**src/rtl/tipi_speech_pkg.sv**
```systemverilog
`default_nettype none
// ============================================================================
// Module      : tipi_speech_pkg
// Description : Shared constants for the TIPI speech write buffer.
//               - SPCH_WR_ADDR / SPCH_RD_ADDR : TI bus decode addresses
//               - ST_TS/ST_BL/ST_BE/ST_OV     : bit positions in the status
//                 byte (bit 0 is the MSB of the TI data bus)
// Revision    : 1.0  initial release
// ============================================================================
package tipi_speech_pkg;

  localparam logic [15:0] SPCH_WR_ADDR = 16'h9400;
  localparam logic [15:0] SPCH_RD_ADDR = 16'h9000;

  localparam int ST_TS = 0;
  localparam int ST_BL = 1;
  localparam int ST_BE = 2;
  localparam int ST_OV = 3;

endpackage : tipi_speech_pkg
`default_nettype wire

```
**src/rtl/tipi_speech_fifo_sync_edge.sv**
```systemverilog
`default_nettype none
// ============================================================================
// Module      : sync_edge
// Description : Two-flop synchronizer for an asynchronous level, with a
//               registered single-cycle pulse on each rising edge of the
//               synchronized level.
// Ports       : clk      - destination clock
//               rst      - asynchronous active-high reset
//               i_async  - asynchronous input level
//               o_level  - synchronized level
//               o_rise   - one-cycle pulse, registered, on each rising edge
// Revision    : 1.0  initial release
// ============================================================================
module sync_edge
  import tipi_speech_pkg::*;
(
  input  logic clk,
  input  logic rst,
  input  logic i_async,
  output logic o_level,
  output logic o_rise
);

  logic r_s1;
  logic r_s2;
  logic r_s3;
  logic r_rise;

  always_ff @(posedge clk or posedge rst) begin
    if (rst) begin
      r_s1   <= 1'b0;
      r_s2   <= 1'b0;
      r_s3   <= 1'b0;
      r_rise <= 1'b0;
    end else begin
      r_s1   <= i_async;
      r_s2   <= r_s1;
      r_s3   <= r_s2;
      // Pulse is registered so the edge is visible one edge after the
      // synchronized level rises.
      r_rise <= r_s2 & ~r_s3;
    end
  end

  assign o_level = r_s2;
  assign o_rise  = r_rise;

endmodule : sync_edge
`default_nettype wire

```
**src/rtl/tipi_speech_fifo.sv**
```systemverilog
`default_nettype none
// ============================================================================
// Module      : tipi_speech_fifo
// Description : Speech-side write buffer for the TI expansion bus. TI byte
//               writes to >9400 are queued in a DEPTH-entry FIFO which the
//               RPi drains with a pop strobe. TI reads of >9000 return a
//               TMS5220-style status byte (TS, BL, BE, OV).
// Config      : TIPI_SPEECH_IRQ_EN - when defined, spch_irq raises on the
//               BL 0->1 transition and clears at the end of a status read;
//               otherwise spch_irq is tied low.
// Ports       : ti_ph3        - TI phase-3 clock (sole clock)
//               ti_reset      - asynchronous active-high reset
//               ti_a          - TI address, bit 0 MSB
//               ti_memen      - memory enable, active low
//               ti_we         - write strobe, active low
//               ti_dbin       - read strobe, active high
//               tp_d_in       - TI write data
//               spch_d_out    - status byte toward TI bus
//               spch_d_oe     - drive enable for spch_d_out
//               rpi_pop       - RPi pop request (async, rising edge pops)
//               rpi_talk      - RPi speaking flag (async)
//               fifo_head     - oldest entry, registered
//               fifo_count    - occupancy 0..DEPTH
//               fifo_empty    - occupancy is zero
//               spch_overflow - sticky, set when a write is dropped
//               spch_irq      - buffer-low interrupt request
// Revision    : 1.0  initial release
// ============================================================================
module tipi_speech_fifo
  import tipi_speech_pkg::*;
#(
  parameter int DEPTH     = 16,
  parameter int AW        = 4,
  parameter int BL_THRESH = 8
) (
  input  logic        ti_ph3,
  input  logic        ti_reset,
  input  logic [0:15] ti_a,
  input  logic        ti_memen,
  input  logic        ti_we,
  input  logic        ti_dbin,
  input  logic [0:7]  tp_d_in,
  output logic [0:7]  spch_d_out,
  output logic        spch_d_oe,
  input  logic        rpi_pop,
  input  logic        rpi_talk,
  output logic [0:7]  fifo_head,
  output logic [0:AW] fifo_count,
  output logic        fifo_empty,
  output logic        spch_overflow,
  output logic        spch_irq
);

  localparam logic [AW:0] c_full      = (AW+1)'(DEPTH);
  localparam logic [AW:0] c_bl_thresh = (AW+1)'(BL_THRESH);

  logic          r_we_q;
  logic [AW-1:0] r_wptr;
  logic [AW-1:0] r_rptr;
  logic [AW:0]   r_count;
  logic [0:7]    r_head;
  logic [0:7]    r_mem [DEPTH];
  logic          r_ovf;
  logic          r_rd_act;
  logic [0:7]    r_status;

  logic          w_push;
  logic          w_pop_req;
  logic          w_pop;
  logic          w_push_ok;
  logic          w_drop;
  logic          w_full;
  logic          w_empty;
  logic          w_bl;
  logic          w_talk;
  logic          w_rd_act;
  logic          w_rd_done;
  logic [AW-1:0] w_rptr_nxt;
  logic [0:7]    w_head_nxt;
  logic [0:7]    w_status_live;
  logic          w_pop_level;
  logic          w_talk_rise;
  logic          w_unused_sync;

  // --------------------------------------------------------------------------
  // RPi-side strobes
  // --------------------------------------------------------------------------
  sync_edge u_pop_sync (
    .clk     (ti_ph3),
    .rst     (ti_reset),
    .i_async (rpi_pop),
    .o_level (w_pop_level),
    .o_rise  (w_pop_req)
  );

  sync_edge u_talk_sync (
    .clk     (ti_ph3),
    .rst     (ti_reset),
    .i_async (rpi_talk),
    .o_level (w_talk),
    .o_rise  (w_talk_rise)
  );

  assign w_unused_sync = w_pop_level ^ w_talk_rise;

  // --------------------------------------------------------------------------
  // Push / pop qualification
  // --------------------------------------------------------------------------
  // Only the falling edge of ti_we pushes, so a long-held write and a write
  // already underway at reset release are both ignored after the first cycle.
  assign w_push  = r_we_q & ~ti_we & ~ti_memen & (ti_a == SPCH_WR_ADDR);
  assign w_full  = (r_count == c_full);
  assign w_empty = (r_count == '0);
  assign w_bl    = (r_count <= c_bl_thresh);

  assign w_pop     = w_pop_req & ~w_empty;
  // A pop in the same cycle frees a slot, so a push into a full FIFO lands.
  assign w_push_ok = w_push & (~w_full | w_pop);
  assign w_drop    = w_push & w_full & ~w_pop;

  always_comb begin
    w_rptr_nxt = r_rptr;
    if (w_pop) begin
      w_rptr_nxt = r_rptr + AW'(1);
    end
    // Bypass the incoming byte when it lands in the slot that becomes head.
    w_head_nxt = r_mem[w_rptr_nxt];
    if (w_push_ok && (r_wptr == w_rptr_nxt)) begin
      w_head_nxt = tp_d_in;
    end
  end

  // --------------------------------------------------------------------------
  // FIFO state
  // --------------------------------------------------------------------------
  always_ff @(posedge ti_ph3) begin
    if (w_push_ok) begin
      r_mem[r_wptr] <= tp_d_in;
    end
  end

  always_ff @(posedge ti_ph3 or posedge ti_reset) begin
    if (ti_reset) begin
      r_we_q  <= 1'b1;
      r_wptr  <= '0;
      r_rptr  <= '0;
      r_count <= '0;
      r_head  <= 8'h00;
    end else begin
      r_we_q <= ti_we;
      r_rptr <= w_rptr_nxt;
      r_head <= w_head_nxt;
      if (w_push_ok) begin
        r_wptr <= r_wptr + AW'(1);
      end
      if (w_push_ok && !w_pop) begin
        r_count <= r_count + (AW+1)'(1);
      end else if (w_pop && !w_push_ok) begin
        r_count <= r_count - (AW+1)'(1);
      end
    end
  end

  // --------------------------------------------------------------------------
  // Status read
  // --------------------------------------------------------------------------
  assign w_rd_act  = ~ti_memen & ti_dbin & (ti_a == SPCH_RD_ADDR);
  assign w_rd_done = r_rd_act & ~w_rd_act;

  always_comb begin
    w_status_live        = 8'h00;
    w_status_live[ST_TS] = w_talk;
    w_status_live[ST_BL] = w_bl;
    w_status_live[ST_BE] = w_empty;
    w_status_live[ST_OV] = r_ovf;
  end

  always_ff @(posedge ti_ph3 or posedge ti_reset) begin
    if (ti_reset) begin
      r_rd_act <= 1'b0;
      r_status <= 8'h00;
      r_ovf    <= 1'b0;
    end else begin
      r_rd_act <= w_rd_act;
      if (w_rd_act && !r_rd_act) begin
        r_status <= w_status_live;
      end
      // A drop coinciding with the read completion stays visible.
      if (w_drop) begin
        r_ovf <= 1'b1;
      end else if (w_rd_done) begin
        r_ovf <= 1'b0;
      end
    end
  end

  // First read cycle shows the live value; later cycles show the frozen copy.
  assign spch_d_out = r_rd_act ? r_status : w_status_live;
  assign spch_d_oe  = w_rd_act & ~ti_reset;

  // --------------------------------------------------------------------------
  // Buffer-low interrupt
  // --------------------------------------------------------------------------
`ifdef TIPI_SPEECH_IRQ_EN
  logic r_bl_q;
  logic r_irq;

  always_ff @(posedge ti_ph3 or posedge ti_reset) begin
    if (ti_reset) begin
      // Reset count is 0 (BL=1), so start high to avoid a spurious edge.
      r_bl_q <= 1'b1;
      r_irq  <= 1'b0;
    end else begin
      r_bl_q <= w_bl;
      if (w_bl && !r_bl_q) begin
        r_irq <= 1'b1;
      end else if (w_rd_done) begin
        r_irq <= 1'b0;
      end
    end
  end

  assign spch_irq = r_irq;
`else
  assign spch_irq = 1'b0;
`endif

  assign fifo_head     = r_head;
  assign fifo_count    = r_count;
  assign fifo_empty    = w_empty;
  assign spch_overflow = r_ovf;

endmodule : tipi_speech_fifo
`default_nettype wire

```
**config.mk**
```make
export PLATFORM = asap7
export DESIGN_NAME = tipi_speech_fifo
export DESIGN_NICKNAME = d
export VERILOG_FILES = /design/src/rtl/tipi_speech_pkg.sv /design/src/rtl/tipi_speech_fifo_sync_edge.sv /design/src/rtl/tipi_speech_fifo.sv
export SDC_FILE = /design/constraint.sdc
export NUM_CORES = 1
export LEC_CHECK = 0
export CAP_MARGIN = 20
export CORE_MARGIN = 1.2
export CORE_UTILIZATION = 30
export CORNER = BC
export CTS_CLUSTER_SIZE = 14
export DETAILED_ROUTE_END_ITERATION = 10
export DONT_BUFFER_PORTS = 1
export GPL_TIMING_DRIVEN = 0
export PLACE_DENSITY = 0.42
export SETUP_SLACK_MARGIN = 10.0
export SYNTH_ARGS = -nofsm -noshare
export SYNTH_HDL_FRONTEND = slang
export SYNTH_HIERARCHICAL = 1
export SYNTH_MINIMUM_KEEP_SIZE = 0
export SYNTH_SLANG_ARGS = --single-unit
```
**constraint.sdc**
```tcl
# times in ps, capacitances in fF
create_clock -name ti_ph3 -period 339 [get_ports ti_ph3]
set_input_delay 33.9 -clock ti_ph3 [delete_from_list [all_inputs] [get_ports ti_ph3]]
set_output_delay 33.9 -clock ti_ph3 [all_outputs]
set_load 0.5 [all_outputs]
```
### Word level (Yosys, flattened, before mapping)

Memories as Yosys holds them, arrays and structs flattened. A register that Yosys moved wholly into a read port is not among the register bits.
Cells that the tools add are included.

| operators by class | value |
|---|---|
| $lt $le $gt $ge | 1 |
| bitwise operators | 21 |
| reduce and logical (&&, ||, !) cells | 9 |
| mux-type cells | 8 |
| equal/unequal tests | 3 |
| add/sub/neg operators | 4 |

Operator list:

| operator | number |
|---|---|
| 16-bit equality test (second input constant) | 2 |
| 1-bit AND | 12 |
| 5-bit 2-to-1 mux | 2 |
| 4-bit by 1-bit adder with 4-bit output (second input constant) | 2 |
| 8-bit 2-to-1 mux | 1 |
| 1-bit NOT | 8 |
| 5-bit by 1-bit adder with 5-bit output (second input constant) | 1 |
| 5-bit equality test (second input constant) | 1 |
| 5-bit by 4-bit <= comparator with 1-bit output (second input constant) | 1 |
| 5-bit logical NOT | 1 |
| 5-bit by 1-bit subtractor with 5-bit output (second input constant) | 1 |
| 1-bit 2-to-1 mux | 4 |
| 4-bit 2-to-1 mux | 1 |
| 2-bit nonzero test | 2 |
| 1-bit logical AND | 3 |
| 1-bit logical NOT | 3 |
| 1-bit OR | 1 |

| storage, ports and cells | value |
|---|---|
| bits of input ports | 31 |
| output and inout bits | 25 |
| bits in writable memories | 128 |
| bits in registers | 26 |
| logic and storage cells | 60 |
| memories | 1 |

Memory list:

| name | words | bits a word | read ports | clocked after memory_dff | wr ports | RTL line | text |
|---|---|---|---|---|---|---|---|
| r_mem | 16 | 8 | 1 | 1 | 1 | tipi_speech_fifo.sv:62 | `logic [0:7] r_mem [DEPTH];` |

### Depth between registers and ports, before layout

Gate-level depths: netlist of the first run.

| depth | value |
|---|---|
| word-level depth | 9 |
| depth in mapped cells | 11 |
| depth with buffers taken out | 10 |

### By module

Netlist of the first run, hierarchy kept.

By module, submodules not included:

| module | area each (um^2) | instances | cells an instance |
|---|---|---|---|
| tipi_speech_fifo | 111.595 | 1 | 809 |
| sync_edge | 1.925 | 2 | 10 |

### Worst setup path after synthesis of the first run

OpenSTA, ideal clock, no wires.

| timing path | value |
|---|---|
| path kind | reg-to-reg |
| from | register r_count[1] (netlist: fifo_count[3]) |
| to | register r_count[3] (netlist: fifo_count[1]) |
| buffers on the path | 1 |
| slack | 53.3 ps |
| cell stages (with the launch flop) | 10 |
| data arrival time | 271.0 ps |
| data required time | 324.3 ps |
| setup time | 14.7 ps |
| path through | DFFASRHQNx1 AND5x2 OR2x2 BUFx2 AND2x2 FAx1 FAx1 AND3x1 AO21x1 XNOR2x2 |

| on the way | value |
|---|---|
| longest elaborated chain between the ends | 8 |

Ends and longest elaborated chain:

| element | RTL line | text |
|---|---|---|
| from (decl) | tipi_speech_fifo.sv:60 | `logic [AW:0] r_count;` |
| from (signal assigned) | tipi_speech_fifo.sv:157 | `r_count <= r_count + (AW+1)'(1);` |
| from (signal assigned) | tipi_speech_fifo.sv:159 | `r_count <= r_count - (AW+1)'(1);` |
| 5-bit logical NOT | tipi_speech_fifo.sv:113 | `assign w_empty = (r_count == '0);` |
| 1-bit NOT | tipi_speech_fifo.sv:116 | `assign w_pop = w_pop_req & ~w_empty;` |
| 1-bit AND | tipi_speech_fifo.sv:116 |  |
| 1-bit OR | tipi_speech_fifo.sv:118 | `assign w_push_ok = w_push & (~w_full \| w_pop);` |
| 1-bit AND | tipi_speech_fifo.sv:118 |  |
| 1-bit logical NOT | tipi_speech_fifo.sv:158 | `end else if (w_pop && !w_push_ok) begin` |
| 1-bit logical AND | tipi_speech_fifo.sv:158 |  |
| 2-bit nonzero test (no source line) | -- |  |

Parallel ways exist; a longest one is shown, timed or not. The select of a mux whose other input is x is not followed.
A chain may end at the register's enable or synchronous reset.

### Final worst setup path of the first run

| timing path | value |
|---|---|
| from | register r_count[1] (netlist: fifo_count[3]) |
| to | register r_head, in the netlist fifo_head[6] (read register of r_mem) |

| on the way | value |
|---|---|
| longest elaborated chain between the ends | 4 |

Ends and longest elaborated chain:

| element | RTL line | text |
|---|---|---|
| 5-bit logical NOT | tipi_speech_fifo.sv:113 |  |
| 1-bit NOT | tipi_speech_fifo.sv:116 |  |
| 1-bit AND | tipi_speech_fifo.sv:116 |  |
| 4-bit 2-to-1 mux | tipi_speech_fifo.sv:123 | `if (w_pop) begin` |
| to (decl) | tipi_speech_fifo.sv:61 | `logic [0:7] r_head;` |

No other way between the ends.

==> impl_metrics.json, run 1 <==
{
  "fp-row-count": 71,
  "grt_pass1_vias": 7054,
  "htree_levels": 4,
  "cts_tree": "built",
  "synth.avg_cell_area_sq_um": 0.1388,
  "num_io_pins": 56,
  "clk_pin_slew_ps": 14,
  "design.die.area_sq_um": 481.2,
  "register_area_sq_um": 50.21,
  "start_util": 0.3064,
  "worst-slew-pin-transition_ps": 197.7,
  "hold_path.class": "in2async",
  "rr_startpoint": "fifo_count[3]$_DFFE_PP0P_",
  "dr.pass1.iters": 4,
  "cts.sinks": 162,
  "clock-root-buffer": "BUFx4",
  "num_antenna_cells": 0,
  "die_h_microns": 21.94,
  "period_share": 0.9236,
  "n_fill_cell": 1797,
  "portBuffers": 0,
  "power.density_nw_per_um2": 18610,
  "rsz0062_at_grt": "no",
  "syn_inst": 825,
  "crit_family": "simple AND/OR/NAND/NOR gates",
  "synth_warnings": 34,
  "fp.dieW_microns": 21.94,
  "crit_required_ps": 387,
  "layout.nets": 961,
  "cts_hold_buf": 48,
  "reg2reg_depth": 8,
  "cpMaxStageDelayCell": "DFFASRHQNx1",
  "status": "finished clean",
  "hpwl_microns": 2161,
  "core_sq_um": 373.7,
  "synth_area_sq_um": 114.5,
  "grt_pass1_wl_microns": 4451,
  "ant_nets": 0,
  "p_leak_uw": 0.08282,
  "drt_iter0_drc": 126,
  "crit_arrival_ps": 361,
  "routed_wl_microns": 3103,
  "drc": 0,
  "fin_skew_ps": 4.596,
  "cts_inserted_buffers": 17,
  "worstSkewPairLatency_ps": 66,
  "hold_viol_final": 0,
  "drt-vias-per-instance": 7.391,
  "tns_ps": 0,
  "cts_setup_buffers": 0,
  "start_kind": "flip-flop",
  "gp_congestion": 0.5538,
  "grt_max_degree": 30,
  "path_cells": "AND5x2 > NOR3x1 > OR3x1 > BUFx2 > OA22x2 > OA21x2 > OA22x2 > AOI22x1",
  "wl_per_cell_microns": 2.865,
  "via_count": 8004,
  "final_max_slew_viol_count": 0,
  "cp_common_cell": "OA22x2",
  "layout-drive-gt1-share": 0.3974,
  "fmax_mhz": 3194,
  "peakVddDrop_mv": 4.397,
  "setup_violations": 0,
  "r2r-end": "fifo_head[6]$_DFF_PP0_",
  "cap_violations": 0,
  "max-slew-margin-rel": 0.3822,
  "crit_fanout": 10,
  "timing.hold.ws_ps": 2.827,
  "multi_input_area_sq_um": 57.52,
  "cts.path.max_buffers": 2,
  "worstSetupPathType": "reg2reg",
  "regToRegSetupSlack_ps": 26,
  "endpoint_kind": "flip-flop",
  "grt_usage": 0.07752,
  "overflow": 0,
  "area_growth_pct": 14.20,
  "cp_num_buf_inv": 1,
  "cts_resized": 0,
  "max_stage_delay_ps": 62,
  "layout_min_cycle_time_ps": 313.1
}
## cell type report
| type | count | share of cell area |
|---|---|---|
| Tap cell | 142 | 0.03167 |
| Clock buffer | 24 | 0.04271 |
| Multi-Input combinational cell | 549 | 0.4399 |
| Tie cell | 39 | 0.01305 |
| Timing Repair Buffer | 49 | 0.02732 |
| Sequential cell | 162 | 0.3840 |
| Buffer | 53 | 0.03033 |
| Inverter | 57 | 0.02007 |
| Clock inverter | 8 | 0.01093 |
## routing by layer
layer	vias up	GRT usage	wire (microns)
M7	-	0	0
M6	0	0	0
M5	0	0.01516	56
M4	56	0.01791	144
M3	291	0.1526	1484
M2	4653	0.1911	1417
M1	3004	-	-
## registers in the layout (all words and copies together) (netlist names)
signal and cells:
u_pop_sync/r_s3 1, fifo_head 8, fifo_count 5, u_pop_sync/o_rise 1, u_pop_sync/r_s1 1, r_rptr 4
r_rd_act 1, spch_overflow 1, r_wptr 4, u_talk_sync/r_s1 1, u_pop_sync/o_level 1, r_we_q 1
r_mem 128, u_talk_sync/o_level 1, r_status 4
## cells in the final DEF (no fill, tap or decap), types with 10 or more instances in the layout
cell	instances
AND2x2	16
AND3x1	22
AO21x1	35
AO221x1	22
AOI21x1	16
BUFx10	16
BUFx2	99
DFFASRHQNx1	34
DFFHQNx1	128
INVx1	54
NAND2x1	150
NOR2x1	18
OA211x2	10
OA21x2	156
OA22x2	32
TIEHIx1	34
XNOR2x2	13
## through the flow
step	util	total power (uW)	cells	setup slack (ps)	cell area, sq um
final	0.3499	2434	1083	25.92	130.8
after global routing	0.3499	2504	1083	13.16	130.8
after CTS	0.3497	2453	1082	23.45	130.7
after detailed placement	0.3216	1641	1002	28.01	120.2
after global placement	0.3216	1645	1002	29.37	120.2
after floorplan	-	1481	860	53.30	116.0
## worst max path at each step
stage	from	end	slack (ps)	depth (start not counted)
3_3_place_gp	u_pop_sync/o_rise$_DFF_PP0_	fifo_count[1]$_DFFE_PP0P_	29	11
4_1_cts	u_pop_sync/o_rise$_DFF_PP0_	fifo_count[1]$_DFFE_PP0P_	23	11
3_5_place_dp	u_pop_sync/o_rise$_DFF_PP0_	fifo_count[1]$_DFFE_PP0P_	28	11
6_report	fifo_count[3]$_DFFE_PP0P_	fifo_head[6]$_DFF_PP0_	26	8
5_1_grt	u_pop_sync/o_rise$_DFF_PP0_	fifo_count[1]$_DFFE_PP0P_	13	11
2_1_floorplan	fifo_count[3]$_DFFE_PP0P_	fifo_count[1]$_DFFE_PP0P_	53	9
## report_power, final
group / leakage [uW] / internal [uW] / switching [uW]
Combinational: 0.0564 / 406 / 427
Clock: 0.00608 / 487 / 319
Sequential: 0.0204 / 759 / 35.3
Note: power is estimated with default switching activity, not from simulation.
==> run 2, diff against run 1 <==
==> constraint.sdc (replaced) <==
# times in ps, capacitances in fF
create_clock -name ti_ph3 -period 339 [get_ports ti_ph3]
set_input_delay 67.8 -clock ti_ph3 [delete_from_list [all_inputs] [get_ports ti_ph3]]
set_output_delay 67.8 -clock ti_ph3 [all_outputs]
set_load 0.5 [all_outputs]
==> run 2 against run 1 <==
Against the previous run: critical path depth is 1 higher; cell area is 2.3% lower; first-iteration DRC count is 7.1% higher; non-clock buffer count is 41 lower; clock skew is 0.48 ps higher; maximum frequency is 0.20% higher; utilization is 0.80 points lower; largest cell class unchanged; largest power group unchanged.
==> impl_metrics.json, run 2 (same netlist as run 1, synthesis figures left out) <==
{
  "crit_arrival_ps": 362,
  "drt_iter0_drc": 135,
  "num_antenna_cells": 0,
  "start_util": 0.3064,
  "p_leak_uw": 0.08063,
  "fmax_mhz": 3201,
  "hpwl_microns": 2161,
  "dr.pass1.iters": 4,
  "gp_congestion": 0.5538,
  "peakVddDrop_mv": 4.408,
  "drc": 0,
  "tns_ps": 0,
  "num_io_pins": 56,
  "grt_pass1_vias": 6841,
  "reg2reg_depth": 9,
  "worst-slew-pin-transition_ps": 191.6,
  "cts_resized": 0,
  "worstSkewPairLatency_ps": 67,
  "ant_nets": 0,
  "grt_pass1_wl_microns": 4387,
  "design.die.area_sq_um": 481.2,
  "r2r-end": "fifo_count[1]$_DFFE_PP0P_",
  "wl_m3_microns": 1473,
  "die_h_microns": 21.94,
  "period_share": 0.9217,
  "crit_fanout": 10,
  "drt-vias-per-instance": 7.535,
  "postLayoutCellArea_sq_um": 127.8,
  "layout_min_cycle_time_ps": 312.4,
  "m4WireLength_microns": 134,
  "layout-drive-gt1-share": 0.3700,
  "min_path_cells": 1,
  "max-slew-margin-rel": 0.4013,
  "area_growth_pct": 11.59,
  "wl_m2_microns": 1416,
  "fp.dieW_microns": 21.94,
  "regToRegSetupSlack_ps": 27,
  "cts.path.max_buffers": 2,
  "grt_max_degree": 30,
  "layout.nets": 920,
  "fp-row-count": 71,
  "via_count": 7851,
  "worstSetupPathType": "reg2reg",
  "crit_required_ps": 389,
  "hold_viol_final": 0,
  "clk_pin_slew_ps": 16,
  "endpoint_kind": "flip-flop",
  "cts.sinks": 162,
  "setup_violations": 0,
  "dp_slack_ps": 20.53,
  "status": "finished clean",
  "htree_levels": 4,
  "wl_per_cell_microns": 2.958,
  "routed_wl_microns": 3082,
  "cp-startpoint": "fifo_count[3]$_DFFE_PP0P_",
  "cts_tree": "built",
  "cts_inserted_buffers": 17,
  "mostFrequentLayoutCells": "OA21x2, NAND2x1, DFFHQNx1",
  "regMostFlops": "r_mem",
  "power.density_nw_per_um2": 18920,
  "n_fill_cell": 1758,
  "overflow": 0,
  "grt_usage": 0.07677,
  "cap_violations": 0,
  "fin_skew_ps": 5.078,
  "setup_slack_ps": 26.55,
  "multi_input_area_sq_um": 57.52,
  "final_max_slew_viol_count": 0,
  "clock-root-buffer": "BUFx4",
  "start_kind": "flip-flop",
  "hold_path.class": "in2reg",
  "portBuffers": 0,
  "rr_startpoint": "fifo_count[3]$_DFFE_PP0P_",
  "largest_reg_flops": 128,
  "place_area_sq_um": 120.2,
  "final_common_cell": "OA21x2",
  "cp-endpoint": "fifo_count[1]$_DFFE_PP0P_",
  "rsz0062_at_grt": "no",
  "register_area_sq_um": 50.21,
  "core_sq_um": 373.7
}
-- run 2: power by group --
part | switching, uW | internal [uW] | leakage, uW
sequential | 35.2 | 759 | 0.0204
combinational | 416 | 399 | 0.0542
clock | 320 | 488 | 0.00608
total | 772 | 1650 | 0.0806
-- run 2: worst min path at each step --
stage	startpoint	endpoint	slack, ps
floorplan	u_pop_sync/r_s1$_DFF_PP0_	u_pop_sync/o_level$_DFF_PP0_	31
global placement	u_talk_sync/r_s1$_DFF_PP0_	u_talk_sync/o_level$_DFF_PP0_	31
detailed placement	u_pop_sync/r_s1$_DFF_PP0_	u_pop_sync/o_level$_DFF_PP0_	31
CTS	tp_d_in[2]	r_mem[7][5]$_DFFE_PP_	0.3
global route	tp_d_in[3]	r_mem[7][4]$_DFFE_PP_	0.7
finish	tp_d_in[3]	r_mem[7][4]$_DFFE_PP_	4
-- run 2: layout make-up --
type	count	area share
Buffer	53	0.03104
Clock buffer	24	0.04371
Clock inverter	8	0.01118
Inverter	57	0.02054
Multi-Input combinational cell	549	0.4502
Sequential cell	162	0.3930
Tap cell	142	0.03241
Tie cell	39	0.01335
Timing Repair Buffer	8	0.004565
-- run 2: routing by layer --
metal,part of all wire,vias up,global-route usage
M1,-,2922,-
M2,0.46,4596,0.1895
M3,0.48,279,0.1499
M4,0.043,54,0.01888
M5,0.018,0,0.01508
M6,0,0,0
M7,0,-,0
-- run 2: critical path, cell delays in order (launching register included) --
cell and delay [ps]:
DFFASRHQNx1 62, AND5x2 44, OR2x2 24, BUFx2 24, AND2x2 21, FAx1 25
FAx1 33, AND3x1 24, AO21x1 13, XNOR2x2 21
-- run 2: timing repair --
action | 4_1_cts | 5_1_grt
endpoints found under the hold margin | 9 | 0
setup buffers | 0 | 0
hold buffers | 8 | 0
-- run 2: through the flow --
step	hold slack, ps	instances	total power (uW)	utilization
2_1_floorplan	30.83	860	1481	-
3_3_place_gp	31.12	1002	1645	0.3216
3_5_place_dp	31.26	1002	1641	0.3216
4_1_cts	0.2649	1042	2439	0.3419
5_1_grt	0.7182	1042	2489	0.3419
6_report	3.531	1042	2418	0.3419
